## src/rtl/parity_frame_receiver.sv

```systemverilog
// rtl/parity_frame_receiver.sv - framed 9-bit serial receiver with parity/stop checking
// Optional error counter compiled in when PARITY_ERR_CNT_EN is defined.
module parity_frame_receiver #(
    parameter int DATA_W = 9,
    parameter int CNT_W  = 8
) (
    input  logic              clk,
    input  logic              rst_n,
    input  logic              sin,
    input  logic              sin_valid,
    input  logic              odd_sel,
    output logic [DATA_W-1:0] data_out,
    output logic              data_valid,
    input  logic              data_ready,
    output logic              parity_err,
    output logic              frame_err,
    output logic              overrun,
    input  logic              err_clr,
    output logic [CNT_W-1:0]  err_count
);

    localparam int IDX_W = (DATA_W > 1) ? $clog2(DATA_W) : 1;

    typedef enum logic [1:0] {
        IDLE   = 2'd0,
        DATA   = 2'd1,
        PARITY = 2'd2,
        STOP   = 2'd3
    } state_t;

    state_t            state;
    logic [IDX_W-1:0]  idx;
    logic [DATA_W-1:0] data_sh;
    logic              perr_q;

    always_ff @(posedge clk or negedge rst_n) begin
        if (!rst_n) begin
            state      <= IDLE;
            idx        <= '0;
            data_sh    <= '0;
            perr_q     <= 1'b0;
            data_out   <= '0;
            data_valid <= 1'b0;
            parity_err <= 1'b0;
            frame_err  <= 1'b0;
            overrun    <= 1'b0;
        end else begin
            overrun <= 1'b0;
            if (data_valid && data_ready)
                data_valid <= 1'b0;
            if (sin_valid) begin
                case (state)
                    IDLE: begin
                        if (!sin) begin
                            state <= DATA;
                            idx   <= '0;
                        end
                    end
                    DATA: begin
                        data_sh[idx] <= sin;
                        if (idx == IDX_W'(DATA_W - 1))
                            state <= PARITY;
                        else
                            idx <= idx + 1'b1;
                    end
                    PARITY: begin
                        perr_q <= (^{data_sh, sin}) ^ odd_sel;
                        state  <= STOP;
                    end
                    STOP: begin
                        state <= IDLE;
                        // A word consumed on this same edge frees the slot for the new one.
                        if (!data_valid || data_ready) begin
                            data_out   <= data_sh;
                            parity_err <= perr_q;
                            frame_err  <= ~sin;
                            data_valid <= 1'b1;
                        end else begin
                            overrun <= 1'b1;
                        end
                    end
                    default: state <= IDLE;
                endcase
            end
        end
    end

`ifdef PARITY_ERR_CNT_EN
    logic             frame_done;
    logic             frame_bad;
    logic [CNT_W-1:0] cnt;

    assign frame_done = sin_valid && (state == STOP);
    assign frame_bad  = perr_q | ~sin;

    // Dropped frames still count; clear has priority over an increment.
    always_ff @(posedge clk or negedge rst_n) begin
        if (!rst_n)
            cnt <= '0;
        else if (err_clr)
            cnt <= '0;
        else if (frame_done && frame_bad && (cnt != {CNT_W{1'b1}}))
            cnt <= cnt + 1'b1;
    end

    assign err_count = cnt;
`else
    logic unused_err_clr;
    assign unused_err_clr = err_clr;
    assign err_count      = '0;
`endif

endmodule

```

## config.mk

```make
export PLATFORM = asap7
export DESIGN_NAME = parity_frame_receiver
export DESIGN_NICKNAME = d
export VERILOG_FILES = /design/src/rtl/parity_frame_receiver.sv
export SDC_FILE = /design/constraint.sdc
export NUM_CORES = 1
export LEC_CHECK = 0
export BUFFER_PORTS_ARGS = -buffer_cell BUFx2_ASAP7_75t_R
export CAP_MARGIN = 10
export CORE_UTILIZATION = 51
export CORNER = BC
export CTS_CLUSTER_SIZE = 24
export DETAILED_ROUTE_END_ITERATION = 10
export PLACE_DENSITY = 0.79
export RECOVER_POWER = 50
export REMOVE_ABC_BUFFERS = 1
export SYNTH_ARGS = -nofsm -noshare
export SYNTH_HDL_FRONTEND = slang
export SYNTH_SLANG_ARGS = --single-unit
```

## constraint.sdc

```tcl
# times in ps, capacitances in fF
create_clock -name clk -period 150 [get_ports clk]
set_clock_uncertainty 5 [all_clocks]
set_input_delay 22.5 -clock clk [delete_from_list [all_inputs] [get_ports clk]]
set_output_delay 22.5 -clock clk [all_outputs]
set_load 5 [all_outputs]
```

==> metrics, run 1 <==
Hold Violations, Final 0; hold slack between 7 and 8 ps; design area 30.0 sq um; Yosys cell types 29; Worst path max stage delay 49 ps; Nets 245; Final min period 167 ps; Rows 24; Final setup violation count 26; Vias approximately 1500; Synth Register Bits 29; Tightest Pin Transition 95.9 ps; largest net degree at the start of global routing 30; Antenna Nets Post-Route 0; worst skew pair latency 35 ps; TritonCTS clock tree done; status finished with violations; Die Area 75.6 sq um; PD cells between 60000 and 70000 nW/um^2; layer with the highest usage M3; GR Util M3 roughly 15%; chip height roughly 8.7 microns; most frequent cells in the layout DFFASRHQNx1 (29), TIEHIx1 (29), BUFx3 (29); DR WL/cell 1.40 microns; Core Box Area 43.0 sq um; Layout fillers 230; Hold WC Path Type in2reg; CTS root buffer BUFx2; max cap viols 0; GRT overflow 0; leakage 0.0160 uW; first-pass GRT wire length 667 microns; Die X approximately 8.7 microns; total CTS buffers 5; fin cells 286; hpwl dp 305 microns; Worst EP required 167 ps; register area share after synthesis about half; layout cell share with drive strength beyond 1 40.3%; GR Util M2 12.8%; RSZ-0062 raised after global routing yes; Total GRT Usage 6.84%; final critical-path share of the clock period 112%; DP Area roughly 29 sq um; clock sink count 29; # IOs 28; drt drc 0; Yosys top cell area share 48.1%; Placer Congestion ~0.53; delay-heaviest family, CP simple AND/OR/NAND/NOR gates; Critical Path Slowest Stage Cell DFFASRHQNx1; drt initial violations 53; n_diodes 0; critical path endpoint category flop; M4 Usage GRT 2.76%; worst-path fanout max 3; area leader, netlist DFFASRHQNx1; syn avg cell area 0.145 sq um; total power about 1800 uW; Setup CP Type reg2reg; Clock Tree Buf Depth 2; Startpoint Class flop; starting density of the core 53.1%; post-DR vias/cell 5.36; Inst Count DP 273; Worst VDD drop roughly 0.012 V; Synth Cell Area 22.9 sq um; Cell Chain, Critical Path BUFx3 > OR4x1 > OR3x1 > NAND2x1 > OA21x2; H-tree levels 2; IO buf count 18; Yosys Warn Count 1; Worst EP arrival 184 ps; post-route setup slack -17.5 ps; Area contributors post-synth DFFASRHQNx1 (48%), NAND2x1 (7.3%), OA21x2 (6.7%), XNOR2x2 (4.9%), INVx1 (3.8%); Final Util 69.8%; Mapped Cells roughly 160; reg2reg setup slack -17 ps; Final Max Tran Viols 0; Rel. slew slack 70.0%; DR pass1 iterations 3; vias in the first global route 1563; worst path bufs/invs 1; routed wire length 400 microns; FMAX roughly 6000 MHz; area grow syn2layout 31.4%; Clock transition at path regs 19 ps; failing checks setup timing
[worst min-delay path, cell delays in order]
cell,delay [ps]
BUFx2,16
OA21x2,16
OAI21x1,7
[synth_stat cells]
master	number
DFFASRHQNx1	29
INVx1	20
NAND2x1	19
OA21x2	15
BUFx2	10
NOR2x1	10
AO21x1	9
XNOR2x2	7
AND3x1	5
OAI21x1	5
OR3x1	4
BUFx3	3
AND4x1	2
AOI21x1	2
OR2x2	2
OR4x1	2
XNOR2x1	2
AND4x2	1
AND5x2	1
AO22x1	1
BUFx4f	1
BUFx6f	1
INVx2	1
NAND2x2	1
OR2x4	1
OR5x1	1
TIEHIx1	1
TIELOx1	1
XOR2x2	1
[layer usage]
metal / share of wire [%] / wire [microns] / up-vias
M4: 6.8 / 27 / 19
M7: 0 / 0 / -
M2: 35 / 141 / 843
M5: 3.8 / 15 / 0
M6: 0 / 0 / 0
M3: 54 / 215 / 59
M1: - / - / 613
[flip-flops by register name, summed over array words and instances, names as in the netlist]
| register | flops |
|---|---|
| data_sh | 9 |
| frame_err | 1 |
| idx | 4 |
| data_valid | 1 |
| parity_err | 1 |
| state | 2 |
| overrun | 1 |
| perr_q | 1 |
| data_out | 9 |
[final timing paths]
kind / start / to / cells after the start
max: state[0] / data_sh[4] / 5
max reg2reg: state[0] / data_sh[4] / 5
max in group asynchronous: rst_n / idx[1] / 2
min: sin_valid / state[0] / 3
min in group asynchronous: rst_n / data_out[4] / 2
min reg2reg: data_out[2] / data_out[2] / 2
[logic make-up (layout without fill, tap and decap cells)]
| kind of cell | count (synthesis) | in the layout | share of synthesized area [%] |
|---|---|---|---|
| DFF | 29 | 29 | 48.1 |
| AOI/OAI and AO/OA | 32 | 32 | 14.3 |
| and+or+nand+nor | 49 | 49 | 20.5 |
| buffers and inverters | 36 | 81 | 9.57 |
| other | 2 | 37 | 0.383 |
| xor gates and xnor gates | 10 | 10 | 7.14 |
[report_power, final]
| part | switching (uW) | internal (uW) |
|---|---|---|
| combinational | 493 | 577 |
| sequential | 93.6 | 464 |
| clock | 93.4 | 83.1 |
[stage by stage]
stage | worst slack (ps) | setup TNS (ps)
floorplan | -58.4 | -805
global route | -19.9 | -367
detailed placement | -16.7 | -239
finish | -17.5 | -303
global placement | -12.9 | -172
CTS | -16.1 | -281
[final cells by class]
class	instances	area, sq um	area share (%)
Clock buffer	7	0.612	2.04
Sequential cell	29	11.0	36.6
Tap cell	48	1.40	4.66
Multi-Input combinational cell	91	9.86	32.8
Timing Repair Buffer	53	4.62	15.4
Tie cell	37	1.62	5.39
Inverter	21	0.933	3.11
[timing repair]
action	CTS	global route
endpoints found under the hold margin	29	0
cloned	0	1
endpoints found under the setup margin	26	26
gates resized for setup	3	7
setup buffers	2	2
hold buffers	1	0
pin swaps	14	4
Power figures use the tool's default switching activity.
==> run 2, diff against run 1 <==
SKIP_LAST_GASP = 1   (was default)
TNS_END_PERCENT = 1   (was default)
==> metrics, run 2 (synthesis results as in run 1) <==
status finished with violations; failing checks setup timing; Die X 8.70 microns (unchanged); hpwl dp 305 microns (unchanged); post-DR vias/cell 5.51 (+2.6%); drt drc 0 (unchanged); Worst EP required 167 ps (about the same); worst skew pair latency 35 ps (about the same); starting density of the core 53.1% (unchanged); total CTS buffers 5 (unchanged); critical path endpoint category flop; clock sink count 29 (unchanged); # IOs 28 (unchanged); Placer Congestion 0.534 (unchanged); Core Box Area 43.0 sq um (unchanged); n_diodes 0 (unchanged); layout cell share with drive strength beyond 1 36.9% (-3.4 points); Clk pwr share 9.9% (about the same); most frequent cells in the layout DFFASRHQNx1 (29), TIEHIx1 (29), BUFx3 (26); Final min period 167 ps (-0.416 ps); Internal 1110 uW (-1.6%); Die Area 75.6 sq um (unchanged); Clock Tree Buf Depth 2 (unchanged); first-pass GRT wire length 657 microns (-1.5%); largest net degree at the start of global routing 30 (unchanged); Worst path max stage delay 48 ps (about the same); Worst EP arrival 184 ps (about the same); reg2reg setup slack -17 ps (about the same); IO buf count 18 (unchanged); RSZ-0062 raised after global routing yes; Clock transition at path regs 19 ps (about the same); Critical Path Slowest Stage Cell DFFASRHQNx1; Hold Violations, Final 0 (unchanged); H-tree levels 2 (unchanged); Final TNS setup -319 ps (-16.5 ps); final critical-path share of the clock period 111% (-0.28 points); DP Area 28.6 sq um (unchanged); DR WL/cell 1.36 microns (-2.8%); chip height 8.70 microns (unchanged); Inst Count DP 273 (unchanged); Final setup violation count 26 (unchanged); Tightest Pin Transition 93.6 ps (-2.32 ps); max cap viols 0 (unchanged); Rows 24 (unchanged); GRT overflow 0 (unchanged); Nets 240 (-2.0%); sequential share of power 31.6% (+0.7 points); Rel. slew slack 70.8% (+0.73 points); design area 29.3 sq um (-2.6%); Vias 1547 (+0.85%); leakage 0.0152 uW (-4.9%); area grow syn2layout 28.0%; CTS root buffer BUFx2; vias in the first global route 1554 (-0.58%); FMAX 5990 MHz (+0.25%); Total GRT Usage 6.74% (-0.11 points); Switching Power 662 uW (-2.7%); TritonCTS clock tree done; fin cells 281 (-1.7%); worst-path fanout max 3 (unchanged); Startpoint Class flop; Comb pwr share 58.5% (-0.8 points); Cell Chain, Critical Path BUFx3 > OR4x1 > OR3x1 > NAND2x1 > OA21x2; Final Max Tran Viols 0 (unchanged); pre-CTS setup slack -16.7 ps (unchanged); Setup CP Type reg2reg; switching share of power 37.4% (-0.24 points); Antenna Nets Post-Route 0 (unchanged); post-route setup slack -17.0 ps (+0.416 ps); Top Registers data_out x9, data_sh x9, idx x4; PD cells 60400 nW/um^2 (+0.56%); routed wire length 382 microns (-4.5%); Worst VDD drop 0.0112 V (-3.1%); drt initial violations 25 (-53%); DR pass1 iterations 3 (unchanged); Hold WC Path Type in2reg
run 2: timing repair:
item	CTS	global route
endpoints found under the setup margin	26	26
setup buffers	0	0
cloned	0	0
pin swaps	3	1
resized for setup	1	0
hold endpoints to repair	29	0
hold buffers	1	0
run 2: area by class of cell:
type / count / area [sq um]
fillers: 237 / 13.8
flip-flops and latches: 29 / 11.0
multi-input cells: 91 / 9.61
repair buffers: 48 / 4.10
tie cells: 37 / 1.62
well taps: 48 / 1.40
inverters: 21 / 0.933
clock buffers: 7 / 0.612
run 2: power groups by stage:
stage               registers, uW  clock network, uW  logic [uW]
floorplan                     602                  0         722
CTS                           558                180        1040
global route                  566                188        1070
global placement              562                  0        1020
detailed placement            567                  0        1030
finish                        558                175        1030
run 2: worst paths after layout:
kind | cells past startpoint | start | end
max in group asynchronous | 2 | rst_n | idx[0]
min in group asynchronous | 2 | rst_n | data_out[5]
hold reg to reg | 2 | data_out[2] | data_out[2]
hold / removal | 3 | sin_valid | state[0]
setup reg to reg | 5 | state[0] | data_sh[4]
setup / recovery | 5 | state[0] | data_sh[4]
run 2: through the flow:
step	hold WS (ps)	power, uW	utilization, %
2_1_floorplan	0.597	1320	-
3_3_place_gp	35.6	1580	66.4
3_5_place_dp	35.9	1600	66.4
4_1_cts	5.48	1780	68.0
5_1_grt	5.57	1830	68.0
6_report	6.70	1770	68.0
run 2: worst max-delay path, delay by kind of cell, from the launching register on:
family	cells	cell delay (ps)
buffers and inverters	1	19
AND/OR/NAND/NOR	3	65
AO/OA/AOI/OAI	1	16
flip-flops	1	48
run 2: layer usage:
| layer | track usage (%) | vias up | wire, microns |
|---|---|---|---|
| M7 | 0 | - | 0 |
| M6 | 0 | 0 | 0 |
| M5 | 2.77 | 0 | 15 |
| M4 | 2.65 | 18 | 30 |
| M3 | 14.6 | 84 | 203 |
| M2 | 12.7 | 842 | 132 |
| M1 | - | 603 | - |
==> run 3, diff against run 2 <==
BUFFER_PORTS_ARGS = default   (was -buffer_cell BUFx2_ASAP7_75t_R)
CORE_UTILIZATION = 56   (was 51)
DONT_BUFFER_PORTS = 1   (was default)
clock period = 140 ps   (was 150 ps; I/O delays follow)
==> metrics, run 3 (synthesis results as in run 1) <==
status finished with violations; failing checks hold timing, setup timing; Layout fillers 207 (-13%); clock sink count 29 (unchanged); drt initial violations 9 (-64%); H-tree levels 2 (unchanged); Worst EP arrival 186 ps (+2 ps); hold endpoint data_sh[5]; DP Area 27.1 sq um (-5.0%); Hold Violations, Final 11 (+11); routed wire length 390 microns (+2.1%); source of the worst hold timing path sin; hpwl dp 304 microns (-0.33%); WL M2 124 microns (-6.1%); RSZ-0062 raised after global routing yes; Die Area 70.4 sq um (-6.9%); layout cell share with drive strength beyond 1 32.9% (-4.0 points); hold slack -19.7 ps (-26.4 ps); Die X 8.39 microns (-3.5%); Total GRT Usage 7.49% (+0.75 points); total CTS buffers 5 (unchanged); Final min period 168 ps (+1.32 ps); area grow syn2layout 24.2%; Rows 23 (-4.2%); Final Max Tran Viols 0 (unchanged); critical path endpoint category flop; Final setup violation count 26 (unchanged); Hold WC Path Type in2reg; Rel. slew slack 71.5% (+0.75 points); CTS root buffer BUFx2; Top Registers data_out x9, data_sh x9, idx x4; Nets 225 (-6.3%); worst-path fanout max 6 (+3); M4 wire length 33 microns (+10%); drt drc 0 (unchanged); Antenna Nets Post-Route 0 (unchanged); first-pass GRT wire length 642 microns (-2.3%); max cap viols 0 (unchanged); RR Endpoint idx[0]; most frequent cells in the layout DFFASRHQNx1 (29), TIEHIx1 (29), BUFx3 (27); largest net degree at the start of global routing 30 (unchanged); TritonCTS clock tree done; Setup CP Type reg2reg; FMAX 5940 MHz (-0.78%); Worst EP required 158 ps (-9 ps); Clock transition at path regs 21 ps (+2 ps); M3 wire len 210 microns (+3.4%); post-DR vias/cell 5.66 (+2.7%); DR pass1 iterations 2 (-1); starting density of the core 58.3% (+5.2 points); leakage 0.0148 uW (-2.6%); Core Box Area 39.2 sq um (-8.8%); switching share of power 36.9% (-0.50 points); Startpoint Class flop; Critical Path Slowest Stage Cell DFFASRHQNx1; Placer Congestion 0.497 (-6.9%); worst skew pair latency 37 ps (about the same); Internal 1220 uW (+10%); GRT overflow 0 (unchanged); chip height 8.39 microns (-3.5%); Clock Tree Buf Depth 2 (unchanged); sequential share of power 30.9% (-0.7 points); n_diodes 0 (unchanged); postcts setup bufs 0 (unchanged); PD cells 67900 nW/um^2 (+13%); Worst path max stage delay 60 ps (+12 ps); final critical-path share of the clock period 120% (+8.9 points); Final TNS setup -592 ps (-273 ps); Tightest Pin Transition 91.2 ps (-2.39 ps); vias in the first global route 1464 (-5.8%); Vias 1499 (-3.1%); Worst VDD drop 0.0178 V (+58%); Comb pwr share 55.2% (-3.3 points); Switching Power 712 uW (+7.7%); Cell Chain, Critical Path BUFx6f > NAND2x1 > AO21x2 > OR4x1 > OAI21x1; hold path cells 1 (-2); reg2reg start state[1]; Clk pwr share 13.9% (+4.0 points); IO buf count 0 (-18); Hold Buf Count CTS 4 (+3); design area 28.4 sq um (-3.0%); R2R depth 5 (unchanged); reg2reg setup slack -28 ps (-11 ps); pre-CTS setup slack -28.1 ps (-11.5 ps); DR WL/cell 1.47 microns (+8.3%); # IOs 28 (unchanged); post-route setup slack -28.4 ps (-11.3 ps)
run 3: per-stage QoR:
step / total power (uW) / cells / utilization [%]
floorplan: 1420 / 178 / -
detailed placement: 1660 / 253 / 69.2
finish: 1930 / 265 / 72.4
CTS: 1940 / 265 / 72.4
global placement: 1640 / 253 / 69.2
global route: 1980 / 265 / 72.4
run 3: routing by layer:
metal	part of all wire, %	vias up	global-route usage [%]
M2	32	813	13.7
M1	-	574	-
M4	8.5	24	2.94
M5	5.4	0	3.09
M6	0	0	0
M7	0	-	0
M3	54	88	16.8
run 3: timing repair:
item                                    CTS  global route
endpoints found under the hold margin    42            11
gates resized for setup                   1             0
endpoints found under the setup margin   26            26
pin swaps                                 5             2
run 3: power by group through the flow:
stage / registers [uW] / logic (uW) / clock network [uW]
after floorplan: 645 / 774 / 0
after global placement: 602 / 1040 / 0
after detailed placement: 606 / 1060 / 0
after CTS: 597 / 1070 / 270
after global routing: 605 / 1100 / 280
final: 596 / 1070 / 267
run 3: area by class of cell:
cell class | count | area (sq um) | share of cell area, %
Clock buffer | 8 | 0.948 | 3.34
Inverter | 21 | 0.933 | 3.29
Multi-Input combinational cell | 91 | 9.61 | 33.8
Sequential cell | 29 | 11.0 | 38.7
Tap cell | 46 | 1.34 | 4.73
Tie cell | 37 | 1.62 | 5.70
Timing Repair Buffer | 33 | 2.95 | 10.4
run 3: worst max-delay path, delay by kind of cell, from the launching register on:
| family | cells | cell delay, ps |
|---|---|---|
| compound gates | 2 | 31 |
| buf+inv | 1 | 20 |
| simple gates | 2 | 37 |
| flops | 1 | 60 |
run 3: worst max-delay path by stage:
stage | start | endpoint | slack (ps) | cells after the start
floorplan | state[1] | data_out[0] | -68 | 3
global placement | state[1] | idx[0] | -24 | 5
detailed placement | state[1] | idx[0] | -28 | 5
CTS | state[1] | data_sh[4] | -29 | 5
global route | state[1] | data_sh[4] | -32 | 5
finish | state[1] | idx[0] | -28 | 5
